==> src/rtl/mem_bus_arbiter.sv <==
// Registered request/grant arbiter sharing one memory port between instruction fetch and data access.
// Define ARB_FAIRNESS_EN to bound consecutive data grants while fetch is waiting.
module mem_bus_arbiter #(
    parameter int unsigned AW             = 64,
    parameter int unsigned DW             = 64,
    parameter int unsigned TIMEOUT_CYCLES = 16,
    parameter int unsigned MAX_MEM_STREAK = 4
) (
    input  logic          CLK,
    input  logic          RESET,
    input  logic          if_req,
    input  logic [AW-1:0] if_addr,
    output logic [DW-1:0] if_rdata,
    output logic          if_ready,
    input  logic          mem_req,
    input  logic          mem_we,
    input  logic [AW-1:0] mem_addr,
    input  logic [DW-1:0] mem_wdata,
    output logic [DW-1:0] mem_rdata,
    output logic          mem_ready,
    output logic          PSEL,
    output logic [AW-1:0] PADDR,
    output logic          PWRITE,
    output logic [DW-1:0] PWDATA,
    input  logic [DW-1:0] PRDATA,
    input  logic          PREADY,
    output logic          bus_err,
    output logic          stall
);

    localparam int unsigned CW = (TIMEOUT_CYCLES > 1) ? $clog2(TIMEOUT_CYCLES) : 1;

    typedef enum logic [1:0] {IDLE, XFER_IF, XFER_MEM} state_t;

    state_t          r_state, w_next_state;
    logic [CW-1:0]   r_wait_cnt;
    logic [AW-1:0]   r_paddr;
    logic            r_pwrite;
    logic [DW-1:0]   r_pwdata;
    logic [DW-1:0]   r_if_rdata, r_mem_rdata;
    logic            r_if_ready, r_mem_ready, r_bus_err;
    logic            w_xfer, w_done, w_abort;
    logic            w_grant_if, w_grant_mem, w_fetch_first;

    assign w_xfer  = (r_state != IDLE);
    assign w_done  = w_xfer & PREADY;
    // PREADY on the final wait cycle wins over the abort.
    assign w_abort = w_xfer & ~PREADY & (r_wait_cnt == CW'(TIMEOUT_CYCLES - 1));

`ifdef ARB_FAIRNESS_EN
    localparam int unsigned SW = $clog2(MAX_MEM_STREAK + 1);
    logic [SW-1:0] r_streak;

    assign w_fetch_first = if_req & (r_streak == SW'(MAX_MEM_STREAK));

    always_ff @(posedge CLK or negedge RESET) begin
        if (!RESET) begin
            r_streak <= '0;
        end else if (r_state == IDLE) begin
            if (!if_req || w_grant_if) r_streak <= '0;
            else if (w_grant_mem)      r_streak <= r_streak + 1'b1;
        end
    end
`else
    assign w_fetch_first = 1'b0;
`endif

    always_comb begin
        w_next_state = r_state;
        w_grant_if   = 1'b0;
        w_grant_mem  = 1'b0;
        case (r_state)
            IDLE: begin
                if (mem_req && !w_fetch_first) begin
                    w_grant_mem  = 1'b1;
                    w_next_state = XFER_MEM;
                end else if (if_req) begin
                    w_grant_if   = 1'b1;
                    w_next_state = XFER_IF;
                end
            end
            XFER_IF, XFER_MEM: begin
                if (w_done || w_abort) w_next_state = IDLE;
            end
            default: w_next_state = IDLE;
        endcase
    end

    always_ff @(posedge CLK or negedge RESET) begin
        if (!RESET) r_state <= IDLE;
        else        r_state <= w_next_state;
    end

    always_ff @(posedge CLK or negedge RESET) begin
        if (!RESET) begin
            r_wait_cnt  <= '0;
            r_paddr     <= '0;
            r_pwrite    <= 1'b0;
            r_pwdata    <= '0;
            r_if_rdata  <= '0;
            r_mem_rdata <= '0;
            r_if_ready  <= 1'b0;
            r_mem_ready <= 1'b0;
            r_bus_err   <= 1'b0;
        end else begin
            r_if_ready  <= 1'b0;
            r_mem_ready <= 1'b0;
            r_bus_err   <= 1'b0;
            if (w_grant_mem) begin
                r_paddr    <= mem_addr;
                r_pwrite   <= mem_we;
                r_pwdata   <= mem_wdata;
                r_wait_cnt <= '0;
            end else if (w_grant_if) begin
                r_paddr    <= if_addr;
                r_pwrite   <= 1'b0;
                r_pwdata   <= '0;
                r_wait_cnt <= '0;
            end else if (w_xfer && !PREADY && !w_abort) begin
                r_wait_cnt <= r_wait_cnt + 1'b1;
            end

            if (w_done) begin
                if (r_state == XFER_IF) begin
                    r_if_rdata <= PRDATA;
                    r_if_ready <= 1'b1;
                end else begin
                    if (!r_pwrite) r_mem_rdata <= PRDATA;
                    r_mem_ready <= 1'b1;
                end
            end else if (w_abort) begin
                r_bus_err <= 1'b1;
                if (r_state == XFER_IF) begin
                    r_if_rdata <= '0;
                    r_if_ready <= 1'b1;
                end else begin
                    r_mem_rdata <= '0;
                    r_mem_ready <= 1'b1;
                end
            end
        end
    end

    assign PSEL      = w_xfer;
    assign PADDR     = r_paddr;
    assign PWRITE    = r_pwrite;
    assign PWDATA    = r_pwdata;
    assign if_rdata  = r_if_rdata;
    assign if_ready  = r_if_ready;
    assign mem_rdata = r_mem_rdata;
    assign mem_ready = r_mem_ready;
    assign bus_err   = r_bus_err;
    // Gated by reset so every output reads 0 while reset is held.
    assign stall     = RESET & ((if_req & ~r_if_ready) | (mem_req & ~r_mem_ready));

endmodule

==> config.mk <==
export PLATFORM = ihp-sg13g2
export DESIGN_NAME = mem_bus_arbiter
export DESIGN_NICKNAME = d
export VERILOG_FILES = /design/src/rtl/mem_bus_arbiter.sv
export SDC_FILE = /design/constraint.sdc
export NUM_CORES = 1
export LEC_CHECK = 0
export BUFFER_PORTS_ARGS = -buffer_cell sg13g2_buf_4
export CAP_MARGIN = 20
export CORE_MARGIN = 22
export CORE_UTILIZATION = 50
export CTS_BUF_LIST = sg13g2_buf_16
export CTS_CLUSTER_DIAMETER = 200
export DETAILED_ROUTE_END_ITERATION = 8
export HOLD_SLACK_MARGIN = 0.1
export PLACE_DENSITY = 0.82
export SYNTH_ARGS = -nofsm -noshare
export SYNTH_HDL_FRONTEND = slang
export SYNTH_SLANG_ARGS = --single-unit
export TNS_END_PERCENT = 100
==> constraint.sdc <==
create_clock -name CLK -period 1.1 [get_ports CLK]
set_input_delay 0.22 -clock CLK [delete_from_list [all_inputs] [get_ports CLK]]
set_output_delay 0.22 -clock CLK [all_outputs]
set_load 0.1 [all_outputs]
# ---- Word level (Yosys, flattened, before mapping)
# Cells that the tools add are included.
dict set report classes {
  n_addsub 1
  n_eq_ne 6
  n_mux 35
  n_bitwise 11
  reduce_logical 14
}
# operator n
set ops {}
lappend ops {{$mux W64} 13}
lappend ops {{$mux W1} 15}
lappend ops {{$mux W4} 3}
lappend ops {{$and A1 B1 Y1} 6}
lappend ops {{$mux W2} 3}
lappend ops {{$reduce_bool A2 Y1} 3}
lappend ops {{$add A4 B1 Y4 const B} 1}
lappend ops {{$eq A4 B4 Y1 const B} 1}
lappend ops {{$ne A2 B2 Y1 const B} 2}
lappend ops {{$not A1 Y1} 4}
lappend ops {{$pmux W2 S2} 1}
lappend ops {{$reduce_and A2 Y1} 2}
lappend ops {{$ne A3 B3 Y1 const B} 1}
lappend ops {{$reduce_and A3 Y1} 1}
lappend ops {{$reduce_bool A3 Y1} 1}
lappend ops {{$eq A2 B1 Y1 const B} 1}
lappend ops {{$eq A2 B2 Y1 const B} 1}
lappend ops {{$logic_and A1 B1 Y1} 2}
lappend ops {{$logic_not A1 Y1} 2}
lappend ops {{$logic_not A2 Y1} 1}
lappend ops {{$reduce_or A2 Y1} 1}
lappend ops {{$logic_or A1 B1 Y1} 1}
lappend ops {{$or A1 B1 Y1} 1}
dict set report word_totals {
  ff_bits 266
  inputBits 262
  out_inout_bits 262
  word_cells 77
}

# ---- Depth between registers and ports, before layout
# Gate-level depths: netlist (run 1).
dict set report depth {
  ltp_word 8
  ltp_mapped 7
  mapped_depth_nobuf 4
}

# ---- Worst setup path before layout (run 1)
# No wires, ideal clock.
dict set report synth_path {
  path_kind {input -> output}
  start {input if_req}
  end {output stall}
  arrival_time_ps 1186
  slack_ps -306
  path_stages 4
  path_buffers 2
  cell_sequence {buf_2 -> buf_1 -> a22oi_1 -> nor2b_1}
}
dict set report synth_via {
  elab_chain_cells 3
}
# element line
set synth_rtl {}
lappend synth_rtl {{start, declared} 11} ;# input logic if_req,
lappend synth_rtl {{$and A1 B1 Y1} 154} ;# assign stall = RESET & ((if_req & ~r_if_ready) | (mem_req & ~r_mem_ready));
lappend synth_rtl {{$or A1 B1 Y1} 154}
lappend synth_rtl {{$and A1 B1 Y1} 154}
lappend synth_rtl {{end, declared} 28} ;# output logic stall
# No other way between the ends.

# ---- Worst setup path in the final report (run 1)
dict set report layout_path {
  start {register r_wait_cnt[3]}
  end {register r_if_rdata[19] (netlist: if_rdata[19])}
}
dict set report layout_via {
  elab_chain_cells 4
}
# element line
set layout_rtl {}
lappend layout_rtl {{start, declared} 36} ;# logic [CW-1:0] r_wait_cnt;
lappend layout_rtl {{start signal, assigned} 120} ;# r_wait_cnt <= r_wait_cnt + 1'b1;
lappend layout_rtl {{$eq A4 B4 Y1} 48} ;# assign w_abort = w_xfer & ~PREADY & (r_wait_cnt == CW'(TIMEOUT_CYCLES - 1));
lappend layout_rtl {{$and A1 B1 Y1} 48}
lappend layout_rtl {{$reduce_bool A2 Y1 (no source line)} --}
lappend layout_rtl {{$reduce_and A2 Y1 (no source line)} --}
lappend layout_rtl {{end signal, assigned} 100} ;# r_if_rdata <= '0;
lappend layout_rtl {{end signal, assigned} 125} ;# r_if_rdata <= PRDATA;
lappend layout_rtl {{end signal, assigned} 134} ;# r_if_rdata <= '0;
lappend layout_rtl {{end, declared} 40} ;# logic [DW-1:0] r_if_rdata, r_mem_rdata;
# No other way between the ends.
# A chain may end at the register's enable or synchronous reset.

==> tab_implementation.tex, run 1 <==
\begin{tabular}{lr}
\hline
Metric & Value \\
\hline
\multicolumn{2}{l}{\textbf{Status}} \\
Result of the run & finished, final reports clean \\
\multicolumn{2}{l}{\textbf{Worst setup path}} \\
Worst path most repeated cell & sg13g2\_buf\_8 \\
Delay of the slowest cell on the worst path & $\sim$180 ps \\
Critical path launch point type & register \\
CP Data Required Time & 1240 ps \\
Top cell family by delay on the critical path & buffers and inverters \\
Standard cell with the maximum stage delay on the critical path & sg13g2\_dfrbpq\_2 \\
Maximum fanout along the worst path & 5 \\
Classification of the worst setup path & register to register \\
Crit path buf inv count & 3 \\
Cell-by-cell trace of the critical path & nand4\_1 -> buf\_1 -> a21o\_2 -> buf\_8 -> buf\_8 -> a21o\_1 \\
Nature of the critical path endpoint & register \\
Arrival time of data at the critical path endpoint & $\sim$1200 ps \\
\multicolumn{2}{l}{\textbf{Final layout}} \\
Proportion of layout cells with a drive suffix above 1 & 34.95\% \\
Antenna fix cells & 0 \\
Cell area after layout & between 30000 and 40000 µm² \\
Final net count & between 2k and 2.5k \\
Synth-to-layout area growth & 54.08\% \\
\multicolumn{2}{l}{\textbf{Worst hold path}} \\
Class of the worst hold path & input pin to register \\
\multicolumn{2}{l}{\textbf{Logic synthesis}} \\
Synthesized Nets & 1591 \\
Distinct cells, synth & 24 \\
Part of the Yosys area used for sequential elements & between 50\% and 60\% \\
Syn Inst Count & approximately 1.3k \\
Post-Synthesis Mean Instance Area & between 15 and 20 µm² \\
Total number of yosys warnings & 1 \\
Area of the mapped netlist & 22710 µm² \\
Yosys reg bits & $\sim$270 \\
\multicolumn{2}{l}{\textbf{Timing}} \\
Fraction of the cycle the final worst path needs & a little over nine tenths \\
Setup-failing EPs final & 0 \\
Slew headroom & between 80\% and 90\% \\
Number of pins with negative max-slew slack in the final report & 0 \\
Post-layout min period & 1054 ps \\
Max Freq & 0.9492 GHz \\
Final setup margin & 46.50 ps \\
Max-fanout violation count & 0 \\
RSZ-0062 raised after global routing & yes \\
Worst Clk Skew & between 3 and 4 ps \\
Endpoints failing hold & 0 \\
Least-Margin Pin Slew & approximately 260 ps \\
\multicolumn{2}{l}{\textbf{CTS}} \\
Clk pin slew, worst setup/hold paths & 20 ps \\
CTS H-tree depth & 3 \\
Root Buffer Master & sg13g2\_buf\_16 \\
Clock tree from TritonCTS & built \\
Total CTS buffers & 43 \\
Maximum clock path buffer count & 3 \\
Total clock sinks & about 270 \\
Clk Latency, worst-skew pair & about 260 ps \\
\multicolumn{2}{l}{\textbf{Drt}} \\
\# DRC & 0 \\
Routed length per instance & $\sim$36 µm \\
First-pass DRT Iterations & 5 \\
Number of nets with antenna violations after detailed routing & 0 \\
Post-DR vias/cell & approximately 6.4 \\
First DRT Iteration DRCs & roughly 1.0k \\
Via count & between 10k and 15k \\
Routed wire length & approximately 74000 µm \\
\multicolumn{2}{l}{\textbf{Pwr}} \\
Tot Pwr & 58.28 mW \\
Leak pwr & 1012 nW \\
Power per standard cell area & 1665 nW/µm² \\
Max rail drop VDD & just under 30000 µV \\
\multicolumn{2}{l}{\textbf{Global route}} \\
Total GRT Usage & between 10 and 15\% \\
Initial antenna violation count & 0 \\
Total global routing overflow & 0 \\
Largest net degree at the start of global routing & 9 \\
Wire length of the first global-routing pass & around 110000 µm \\
Number of global-route vias before repair & approximately 13k \\
\multicolumn{2}{l}{\textbf{Floorplanning}} \\
Die Y-Extent & between 200 and 300 µm \\
DIE AREA & approximately 66000 µm² \\
Horizontal die dimension & 257.1 µm \\
Top-level port count & about 520 \\
Initial Util & between 50\% and 60\% \\
Placeable core region & 45010 µm² \\
Number of placement rows & between 50 and 60 \\
Inserted tap cell count & 0 \\
\multicolumn{2}{l}{\textbf{Placement}} \\
Post-place setup slack & -23.03 ps \\
Post-Place Cell Area & $\sim$32000 µm² \\
Final HPWL DP & about 59000 µm \\
Input/output buffers & around 520 \\
Final estimated routing congestion in global placement & 0.6544 \\
\multicolumn{2}{l}{\textbf{Flow run}} \\
Max Cap Violations & 0 \\
\hline
\end{tabular}
[repair_timing]
item                                    4_1_cts  5_1_grt
gates resized for setup                      11       76
endpoints found under the setup margin       48      157
pin swaps                                     1       24
hold endpoints to repair                     14        1
hold buffers                                 14        1
setup buffers                                 1        6
cloned                                        0        0
[kinds of logic after synthesis]
family | after synthesis | synth area share, %
and+or+nand+nor | 528 | 21.04
AOI/OAI and AO/OA | 278 | 12.86
DFF | 266 | 57.38
buffers and inverters | 256 | 8.644
muxes | 1 | 0.07989
[registers in the layout, summed over array words and instances, names as in the netlist, 2 cells and up]
register,flops
if_rdata,64
r_wait_cnt,4
mem_rdata,64
PWDATA,64
PADDR,64
r_state,2
[final cells by class]
cell class                 instances  area [µm²]
clock buffer                      50        2268
fill                            1696       10010
inverter                         142       778.4
multi-input combinational        807        7733
sequential                       266       13040
timing repair buffer             812       11180
[cells in the mapped netlist]
| library cell | n | area share (%) |
|---|---|---|
| sg13g2_dfrbpq_1 | 266 | 57 |
| sg13g2_inv_1 | 142 | 3.4 |
| sg13g2_o21ai_1 | 137 | 5.5 |
| sg13g2_and2_1 | 130 | 5.2 |
| sg13g2_nand3_1 | 126 | 5.0 |
| sg13g2_nand2_1 | 121 | 3.9 |
| sg13g2_nand4_1 | 120 | 5.8 |
| sg13g2_a21o_1 | 66 | 3.7 |
| sg13g2_a22oi_1 | 65 | 3.1 |
| sg13g2_buf_1 | 56 | 1.8 |
| sg13g2_buf_2 | 39 | 1.6 |
| sg13g2_buf_8 | 17 | 1.8 |
| sg13g2_nor2_1 | 10 | 0.32 |
| sg13g2_a221oi_1 | 7 | 0.45 |
| sg13g2_nand2b_1 | 6 | 0.24 |
| sg13g2_or2_1 | 6 | 0.24 |
| sg13g2_nor2b_1 | 4 | 0.16 |
| sg13g2_a21oi_1 | 2 | 0.080 |
| sg13g2_buf_4 | 2 | 0.13 |
| sg13g2_nor2_2 | 2 | 0.096 |
| sg13g2_nor3_1 | 2 | 0.080 |
| sg13g2_a21oi_2 | 1 | 0.064 |
| sg13g2_and4_1 | 1 | 0.064 |
| sg13g2_mux2_1 | 1 | 0.080 |
[power by group]
part / internal [mW] / switching [mW]
registers: 19.0 / 2.11
logic: 7.69 / 19.8
clock network: 6.60 / 3.11
[worst paths after layout]
check | slack, ps | end | startpoint | cells past startpoint
setup / recovery | 50 | if_rdata[19] | r_wait_cnt[3] | 6
hold / removal | 130 | PWDATA[21] | mem_wdata[21] | 3
setup reg to reg | 50 | if_rdata[19] | r_wait_cnt[3] | 6
hold reg to reg | 300 | PWDATA[0] | PWDATA[0] | 2
max in group asynchronous | 290 | PWDATA[18] | RESET | 4
min in group asynchronous | 290 | if_rdata[40] | RESET | 2
[routing by layer]
layer	vias to the layer above	track usage, %	wire (µm)
Metal5	-	0	51
Metal2	6483	35.29	37620
Metal4	4	1.249	4616
Metal3	619	21.47	31920
Metal1	6285	-	-
[through the flow]
| step | instances | util, % | hold slack, ps | setup TNS [ps] |
|---|---|---|---|---|
| after detailed placement | 2005 | 70.81 | 292.6 | -461.8 |
| after floorplan | 1329 | - | 286.2 | -36.67 |
| after global placement | 2004 | 70.80 | 290.5 | 0 |
| final | 2077 | 77.75 | 126.5 | 0 |
| after CTS | 2070 | 76.48 | 100.8 | 0 |
| after global routing | 2077 | 77.75 | 101.6 | -1177 |
[worst register-to-register path: cells and delay by family (launching register included)]
kind	cells	stage delay [ps]
compound gates	2	290
flops	1	180
simple gates	1	160
buf+inv	3	300
[cells in the final DEF, fill, tap and decap left out]
| master | Yosys | final |
|---|---|---|
| sg13g2_buf_4 | 2 | 537 |
| sg13g2_dfrbpq_1 | 266 | 262 |
| sg13g2_inv_1 | 142 | 141 |
| sg13g2_o21ai_1 | 137 | 137 |
| sg13g2_buf_1 | 56 | 133 |
| sg13g2_and2_1 | 130 | 130 |
| sg13g2_nand3_1 | 126 | 126 |
| sg13g2_nand2_1 | 121 | 121 |
| sg13g2_nand4_1 | 120 | 120 |
| sg13g2_buf_2 | 39 | 70 |
| sg13g2_a22oi_1 | 65 | 65 |
| sg13g2_a21o_1 | 66 | 65 |
| sg13g2_buf_16 | 0 | 59 |
| sg13g2_buf_8 | 17 | 48 |
| sg13g2_dlygate4sd3_1 | 0 | 15 |
| sg13g2_nor2_1 | 10 | 10 |
| sg13g2_a221oi_1 | 7 | 7 |
| sg13g2_nand2b_1 | 6 | 6 |
| sg13g2_or2_1 | 6 | 6 |
| sg13g2_dfrbpq_2 | 0 | 4 |
| sg13g2_nor2b_2 | 0 | 3 |
| sg13g2_nor2_2 | 2 | 2 |
| sg13g2_nor3_1 | 2 | 2 |
| sg13g2_a21oi_1 | 2 | 2 |
| sg13g2_inv_4 | 0 | 1 |
| sg13g2_a21o_2 | 0 | 1 |
| sg13g2_a21oi_2 | 1 | 1 |
| sg13g2_mux2_1 | 1 | 1 |
| sg13g2_nor2b_1 | 4 | 1 |
| sg13g2_and4_1 | 1 | 1 |
(Power assumes the default switching activity.)
==> run 2: changes to the inputs <==
--- a/config.mk
+++ b/config.mk
@@ -13,7 +13,7 @@
 export CTS_CLUSTER_DIAMETER = 200
 export DETAILED_ROUTE_END_ITERATION = 8
 export HOLD_SLACK_MARGIN = 0.1
-export PLACE_DENSITY = 0.82
+export PLACE_DENSITY = 0.93
 export SYNTH_ARGS = -nofsm -noshare
 export SYNTH_HDL_FRONTEND = slang
 export SYNTH_SLANG_ARGS = --single-unit
==> run 2 against run 1 <==
Net effect: clock skew up 3.1 ps; maximum frequency fell by 6.9%; combinational power is 3% higher; critical path depth grew 3; clock-buffer cell count unchanged; worst hold slack better by 2.9 ps; core utilization up 0.052 points; setup slack lost 78 ps; highest routed layer unchanged; the run now ends with setup timing unresolved; final area is essentially flat; die area unchanged; cell count up 0.63%; sequential share of layout area about the same; critical path type unchanged.
==> tab_implementation.tex, run 2 (synthesis gave the netlist of run 1 again) <==
\begin{tabular}{lr}
\hline
Metric & Value \\
\hline
\multicolumn{2}{l}{\textbf{Pwr}} \\
Max rail drop VDD & 28910 µV (-0.95\%) \\
Power per standard cell area & 1695 nW/µm² (+1.8\%) \\
Leak pwr & 1048 nW (+3.5\%) \\
\multicolumn{2}{l}{\textbf{CTS}} \\
Clk pin slew, worst setup/hold paths & 30 ps (about the same) \\
Clock tree from TritonCTS & built \\
CTS H-tree depth & 3 (unchanged) \\
Clk Latency, worst-skew pair & 260 ps (about the same) \\
Total clock sinks & 266 (unchanged) \\
Root Buffer Master & sg13g2\_buf\_16 \\
Maximum clock path buffer count & 3 (unchanged) \\
Total CTS buffers & 43 (unchanged) \\
\multicolumn{2}{l}{\textbf{Drt}} \\
First-pass DRT Iterations & 5 (unchanged) \\
Metal4 wire length & 10720 µm (+130\%) \\
\# DRC & 0 (unchanged) \\
First DRT Iteration DRCs & 1353 (+33\%) \\
Post-DR vias/cell & 6.942 (+7.7\%) \\
Routed wire length & 84850 µm (+14\%) \\
Detailed-routing wirelength on Metal2 & 39920 µm (+6.1\%) \\
Total length of routed Metal3 wires & 34010 µm (+6.5\%) \\
Number of nets with antenna violations after detailed routing & 0 (unchanged) \\
Via count & 14.51k (+8.3\%) \\
Routed length per instance & 40.60 µm (+14\%) \\
\multicolumn{2}{l}{\textbf{Global route}} \\
Initial antenna violation count & 0 (unchanged) \\
Wire length of the first global-routing pass & 117800 µm (+12\%) \\
Total GRT Usage & 15.89\% (+1.8 points) \\
Largest net degree at the start of global routing & 9 (unchanged) \\
Number of global-route vias before repair & 14.00k (+5.2\%) \\
Total global routing overflow & 0 (unchanged) \\
\multicolumn{2}{l}{\textbf{Timing}} \\
Setup-failing EPs final & 5 (+5) \\
RSZ-0062 raised after global routing & yes \\
TNS Setup & -61.65 ps (-61.65 ps) \\
Hold slack final & 129.4 ps (+2.907 ps) \\
Post-layout min period & 1131 ps (+77.83 ps) \\
Number of pins with negative max-slew slack in the final report & 0 (unchanged) \\
Fraction of the cycle the final worst path needs & 102.8\% (+7.1 points) \\
Least-Margin Pin Slew & 266.0 ps (+5.101 ps) \\
Slew headroom & 89.39\% (-0.20 points) \\
Worst Clk Skew & 6.747 ps (+3.124 ps) \\
Final setup margin & -31.33 ps (-77.83 ps) \\
Endpoints failing hold & 0 (unchanged) \\
Max-fanout violation count & 0 (unchanged) \\
Max Freq & 0.8839 GHz (-6.9\%) \\
\multicolumn{2}{l}{\textbf{Final layout}} \\
Antenna fix cells & 0 (unchanged) \\
Util after Layout & 77.81\% (about the same) \\
Synth-to-layout area growth & 54.18\% (about the same) \\
Proportion of layout cells with a drive suffix above 1 & 35.17\% (+0.21 points) \\
Final net count & 2347 (+0.56\%) \\
Highest-count cells in the layout ignoring fill and taps & 565 x sg13g2\_buf\_4, 263 x sg13g2\_dfrbpq\_1, 141 x sg13g2\_inv\_1, 141 x sg13g2\_buf\_1, 137 x sg13g2\_o21ai\_1 \\
Most common library cell in the layout ignoring fill and taps & sg13g2\_buf\_4 \\
Post-route non-filler standard cell count & 2090 (+0.63\%) \\
\multicolumn{2}{l}{\textbf{Floorplanning}} \\
Top-level port count & 524 (unchanged) \\
Inserted tap cell count & 0 (unchanged) \\
Number of placement rows & 56 (unchanged) \\
Die Y-Extent & 257.1 µm (unchanged) \\
Placeable core region & 45010 µm² (unchanged) \\
Initial Util & 50.46\% (unchanged) \\
DIE AREA & 66120 µm² (unchanged) \\
Horizontal die dimension & 257.1 µm (unchanged) \\
\multicolumn{2}{l}{\textbf{Worst setup path}} \\
Slack of the worst reg-to-reg path & -30 ps (-80 ps) \\
Maximum fanout along the worst path & 7 (+2) \\
Critical path launch point type & register \\
Arrival time of data at the critical path endpoint & 1220 ps (+20 ps) \\
Startpoint of the lowest-slack register-to-register path & r\_state[1] \\
Capture instance of the worst register-to-register path & PADDR[31] \\
CP Data Required Time & 1190 ps (-50 ps) \\
Nature of the critical path endpoint & register \\
Worst Reg-to-Reg Cells & 9 (+3) \\
Classification of the worst setup path & register to register \\
\multicolumn{2}{l}{\textbf{Placement}} \\
Post-place setup slack & -155.8 ps (-132.8 ps) \\
Input/output buffers & 523 (unchanged) \\
Final estimated routing congestion in global placement & 0.6440 (-1.6\%) \\
Final HPWL DP & 60930 µm (+2.9\%) \\
Placed cell count & 2012 (+0.35\%) \\
\multicolumn{2}{l}{\textbf{Flow run}} \\
Max Cap Violations & 0 (unchanged) \\
\multicolumn{2}{l}{\textbf{Worst hold path}} \\
Start point of the worst min-delay path & mem\_wdata[23] \\
Endpoint, Worst Hold & PWDATA[23] \\
Worst hold path cell count & 3 (unchanged) \\
Class of the worst hold path & input pin to register \\
\multicolumn{2}{l}{\textbf{Status}} \\
Violations in the final reports & setup timing \\
Result of the run & complete, but fails checks \\
\hline
\end{tabular}
[run 2: changes by cell type in the layout (fill, tap and decap cells not counted), sizes merged]
cell | previous run | this run
dlygate4sd3 | 15 | 12
buf | 847 | 863
[run 2: how the worst max path moves through the flow]
stage,from,endpoint
6_report,r_state[1],PADDR[31]
5_1_grt,r_state[0],PADDR[31]
4_1_cts,r_state[1],PSEL
3_5_place_dp,RESET,PWDATA[18]
3_3_place_gp,r_state[0],PWDATA[33]
2_1_floorplan,if_req,stall
[run 2: stage by stage]
| step | power [mW] | area (µm²) |
|---|---|---|
| 2_1_floorplan | 38.93 | 22720 |
| 3_3_place_gp | 47.34 | 31870 |
| 3_5_place_dp | 48.06 | 31890 |
| 4_1_cts | 58.61 | 34650 |
| 5_1_grt | 60.83 | 35020 |
| 6_report | 59.35 | 35020 |
[run 2: cell type report]
cell class | instances | area, µm²
repair buffers | 825 | 11200
inverters | 142 | 774.7
flip-flops and latches | 266 | 13040
multi-input cells | 807 | 7738
fillers | 1504 | 9990
clock buffers | 50 | 2268
[run 2: repair_timing]
item                                   in CTS  in global routing
setup endpoints to repair                 147                189
gates cloned                                0                  0
gates resized for setup                    45                 55
hold buffers                               10                  2
setup buffers                              10                  6
endpoints found under the hold margin      10                  2
pin swaps                                  20                 32
[run 2: routing by layer]
layer	global-route usage [%]	part of all wire, %
Metal2	40.13	47
Metal3	22.32	40
Metal4	3.520	13
Metal5	0	0.23
[run 2: worst max-delay path, stage by stage, from the launching register on]
cell and delay (ps):
sg13g2_dfrbpq_1 180, sg13g2_nor2_2 90, sg13g2_inv_2 50, sg13g2_buf_8 80, sg13g2_buf_16 70, sg13g2_buf_4 100, sg13g2_buf_8 90, sg13g2_buf_4 80
sg13g2_nand2_1 40, sg13g2_nand4_1 160
[run 2: report_power, final]
group / total (mW) / switching [mW] / internal (mW)
sequential: 21.3 / 2.34 / 19.0
combinational: 28.2 / 20.3 / 7.90
clock: 9.83 / 3.22 / 6.61
==> run 3: changes to the inputs <==
--- a/config.mk
+++ b/config.mk
@@ -7,6 +7,7 @@
 export LEC_CHECK = 0
 export BUFFER_PORTS_ARGS = -buffer_cell sg13g2_buf_4
 export CAP_MARGIN = 20
+export CORE_ASPECT_RATIO = 0.75
 export CORE_MARGIN = 22
 export CORE_UTILIZATION = 50
 export CTS_BUF_LIST = sg13g2_buf_16
==> run 3 against run 2 <==
Net effect: the flow still finishes with violations (setup timing); clock skew up 0.86 ps; non-clock buffer count fell by 1; sequential share of layout area up 0.10 points; clock-buffer cell count did not move; core utilization rose by 0.55 points; worst hold slack gained 1.9 ps.
==> tab_implementation.tex, run 3 (synthesis gave the netlist of run 1 again) <==
\begin{tabular}{lr}
\hline
Metric & Value \\
\hline
\multicolumn{2}{l}{\textbf{Floorplanning}} \\
Inserted tap cell count & 0 (unchanged) \\
Horizontal die dimension & 290.1 µm (+13\%) \\
Initial Util & 50.94\% (+0.48 points) \\
Die Y-Extent & 228.6 µm (-11\%) \\
Placeable core region & 44590 µm² (-0.94\%) \\
Top-level port count & 524 (unchanged) \\
DIE AREA & 66320 µm² (+0.29\%) \\
Number of placement rows & 48 (-14\%) \\
\multicolumn{2}{l}{\textbf{Timing}} \\
Post-layout min period & 1109 ps (-22.28 ps) \\
Slew headroom & 90.25\% (+0.86 points) \\
Fraction of the cycle the final worst path needs & 100.8\% (-2.0 points) \\
Number of pins with negative max-slew slack in the final report & 0 (unchanged) \\
Setup-failing EPs final & 1 (-4) \\
Least-Margin Pin Slew & 244.6 ps (-21.45 ps) \\
Max Freq & 0.9017 GHz (+2.0\%) \\
Hold slack final & 131.3 ps (+1.949 ps) \\
Max-fanout violation count & 0 (unchanged) \\
Final setup margin & -9.055 ps (+22.28 ps) \\
Endpoints failing hold & 0 (unchanged) \\
RSZ-0062 raised after global routing & yes \\
Worst Clk Skew & 7.606 ps (+0.8591 ps) \\
TNS Setup & -9.055 ps (+52.60 ps) \\
\multicolumn{2}{l}{\textbf{CTS}} \\
CTS H-tree depth & 3 (unchanged) \\
Total clock sinks & 266 (unchanged) \\
Total CTS buffers & 43 (unchanged) \\
Clk Latency, worst-skew pair & 260 ps (about the same) \\
Clock tree from TritonCTS & built \\
Maximum clock path buffer count & 3 (unchanged) \\
Clk pin slew, worst setup/hold paths & 30 ps (about the same) \\
Root Buffer Master & sg13g2\_buf\_16 \\
\multicolumn{2}{l}{\textbf{Worst hold path}} \\
Class of the worst hold path & input pin to register \\
Start point of the worst min-delay path & mem\_wdata[26] \\
\multicolumn{2}{l}{\textbf{Placement}} \\
Final HPWL DP & 61940 µm (+1.7\%) \\
Final estimated routing congestion in global placement & 0.6311 (-2.0\%) \\
Post-Place Cell Area & 31870 µm² (about the same) \\
Placed cell count & 2015 (+0.15\%) \\
Input/output buffers & 523 (unchanged) \\
\multicolumn{2}{l}{\textbf{Final layout}} \\
Post-route non-filler standard cell count & 2089 (-0.048\%) \\
Antenna fix cells & 0 (unchanged) \\
Cell area after layout & 34940 µm² (-0.23\%) \\
Number of filler cells placed in the layout & 1545 (+2.7\%) \\
Synth-to-layout area growth & 53.82\% \\
Proportion of layout cells with a drive suffix above 1 & 34.94\% (-0.22 points) \\
Most common library cell in the layout ignoring fill and taps & sg13g2\_buf\_4 \\
Final net count & 2346 (-0.043\%) \\
Highest-count cells in the layout ignoring fill and taps & 542 x sg13g2\_buf\_4, 260 x sg13g2\_dfrbpq\_1, 149 x sg13g2\_buf\_1 \\
\multicolumn{2}{l}{\textbf{Status}} \\
Result of the run & complete, but fails checks \\
Violations in the final reports & setup timing \\
\multicolumn{2}{l}{\textbf{Worst setup path}} \\
Crit path from & r\_state[0] \\
Delay of the slowest cell on the worst path & 180 ps (about the same) \\
Top cell family by delay on the critical path & buffers and inverters \\
Nature of the critical path endpoint & register \\
Classification of the worst setup path & register to register \\
CP Data Required Time & 1220 ps (+30 ps) \\
Standard cell with the maximum stage delay on the critical path & sg13g2\_dfrbpq\_2 \\
Crit path buf inv count & 4 (-2) \\
Startpoint of the lowest-slack register-to-register path & r\_state[0] \\
Arrival time of data at the critical path endpoint & 1230 ps (about the same) \\
Critical path launch point type & register \\
Cell-by-cell trace of the critical path & nor2\_2 -> buf\_8 -> buf\_8 -> buf\_2 -> buf\_2 -> nand3\_1 -> o21ai\_1 \\
Maximum fanout along the worst path & 7 (unchanged) \\
\multicolumn{2}{l}{\textbf{Pwr}} \\
Tot Pwr & 59.01 mW (-0.57\%) \\
Max rail drop VDD & 21530 µV (-26\%) \\
Leak pwr & 1013 nW (-3.3\%) \\
Power per standard cell area & 1689 nW/µm² (-0.34\%) \\
\multicolumn{2}{l}{\textbf{Global route}} \\
Initial antenna violation count & 0 (unchanged) \\
Largest net degree at the start of global routing & 9 (unchanged) \\
Wire length of the first global-routing pass & 113400 µm (-3.7\%) \\
Total global routing overflow & 0 (unchanged) \\
Total GRT Usage & 15.20\% (-0.69 points) \\
Number of global-route vias before repair & 13.51k (-3.5\%) \\
\multicolumn{2}{l}{\textbf{Drt}} \\
Total length of routed Metal3 wires & 30220 µm (-11\%) \\
Detailed-routing wirelength on Metal2 & 42740 µm (+7.1\%) \\
First DRT Iteration DRCs & 1375 (+1.6\%) \\
\# DRC & 0 (unchanged) \\
Post-DR vias/cell & 6.760 (-2.6\%) \\
Number of nets with antenna violations after detailed routing & 0 (unchanged) \\
Routed length per instance & 38.62 µm (-4.9\%) \\
Metal4 wire length & 7668 µm (-28\%) \\
Routed wire length & 80680 µm (-4.9\%) \\
Via count & 14.12k (-2.7\%) \\
First-pass DRT Iterations & 6 (+1) \\
\multicolumn{2}{l}{\textbf{Flow run}} \\
Max Cap Violations & 0 (unchanged) \\
\hline
\end{tabular}
==> run 3: cell types whose count changed in the layout (fill, tap and decap cells not counted), sizes merged <==
cell	delta
dlygate4sd3	-1
==> run 3: repair_timing <==
action | CTS | global route
endpoints found under the hold margin | 10 | 1
hold buffers | 10 | 1
setup buffers | 5 | 11
resized for setup | 24 | 68
setup endpoints to repair | 43 | 204
pin swaps | 8 | 20
==> run 3: area by class of cell <==
type / instances / area, µm² / area share (%)
clock buffer: 50 / 2268 / 6.491
inverter: 142 / 782.0 / 2.238
multi-input combinational: 807 / 7735 / 22.14
sequential: 266 / 13040 / 37.33
timing repair buffer: 824 / 11110 / 31.81
==> run 3: metal layers <==
layer | global-route usage (%) | part of all wire (%)
Metal2 | 41.13 | 53
Metal3 | 20.24 | 37
Metal4 | 2.238 | 9.5
Metal5 | 0 | 0.052
==> run 3: final timing paths <==
| kind | slack (ps) | cells after the start | endpoint |
|---|---|---|---|
| max in group asynchronous | 340 | 3 | PWDATA[15] |
| min in group asynchronous | 280 | 2 | PADDR[33] |
| hold reg to reg | 300 | 2 | PWDATA[54] |
| setup reg to reg | -9 | 7 | PWDATA[18] |
| setup / recovery | -9 | 7 | PWDATA[18] |
| hold / removal | 130 | 3 | PWDATA[26] |
==> run 3: power breakdown <==
group	internal [mW]	total [mW]	switching [mW]
clock	6.61	9.78	3.17
sequential	19.0	21.2	2.24
combinational	7.93	28.0	20.1
total	33.5	59.0	25.5
==> run 3: metrics by stage <==
step,setup slack [ps],util (%)
finish,-9.055,78.36
global route,-62.71,78.36
CTS,-48.51,77.25
detailed placement,-202.7,71.46
global placement,20.27,71.42
floorplan,-36.67,-
==> run 3: worst reg2reg max path, delay by kind of cell, from the launching register on <==
kind	cells	stage delay, ps
AND/OR/NAND/NOR	2	240
AO/OA/AOI/OAI	1	80
flip-flops	1	180
buffers and inverters	4	450
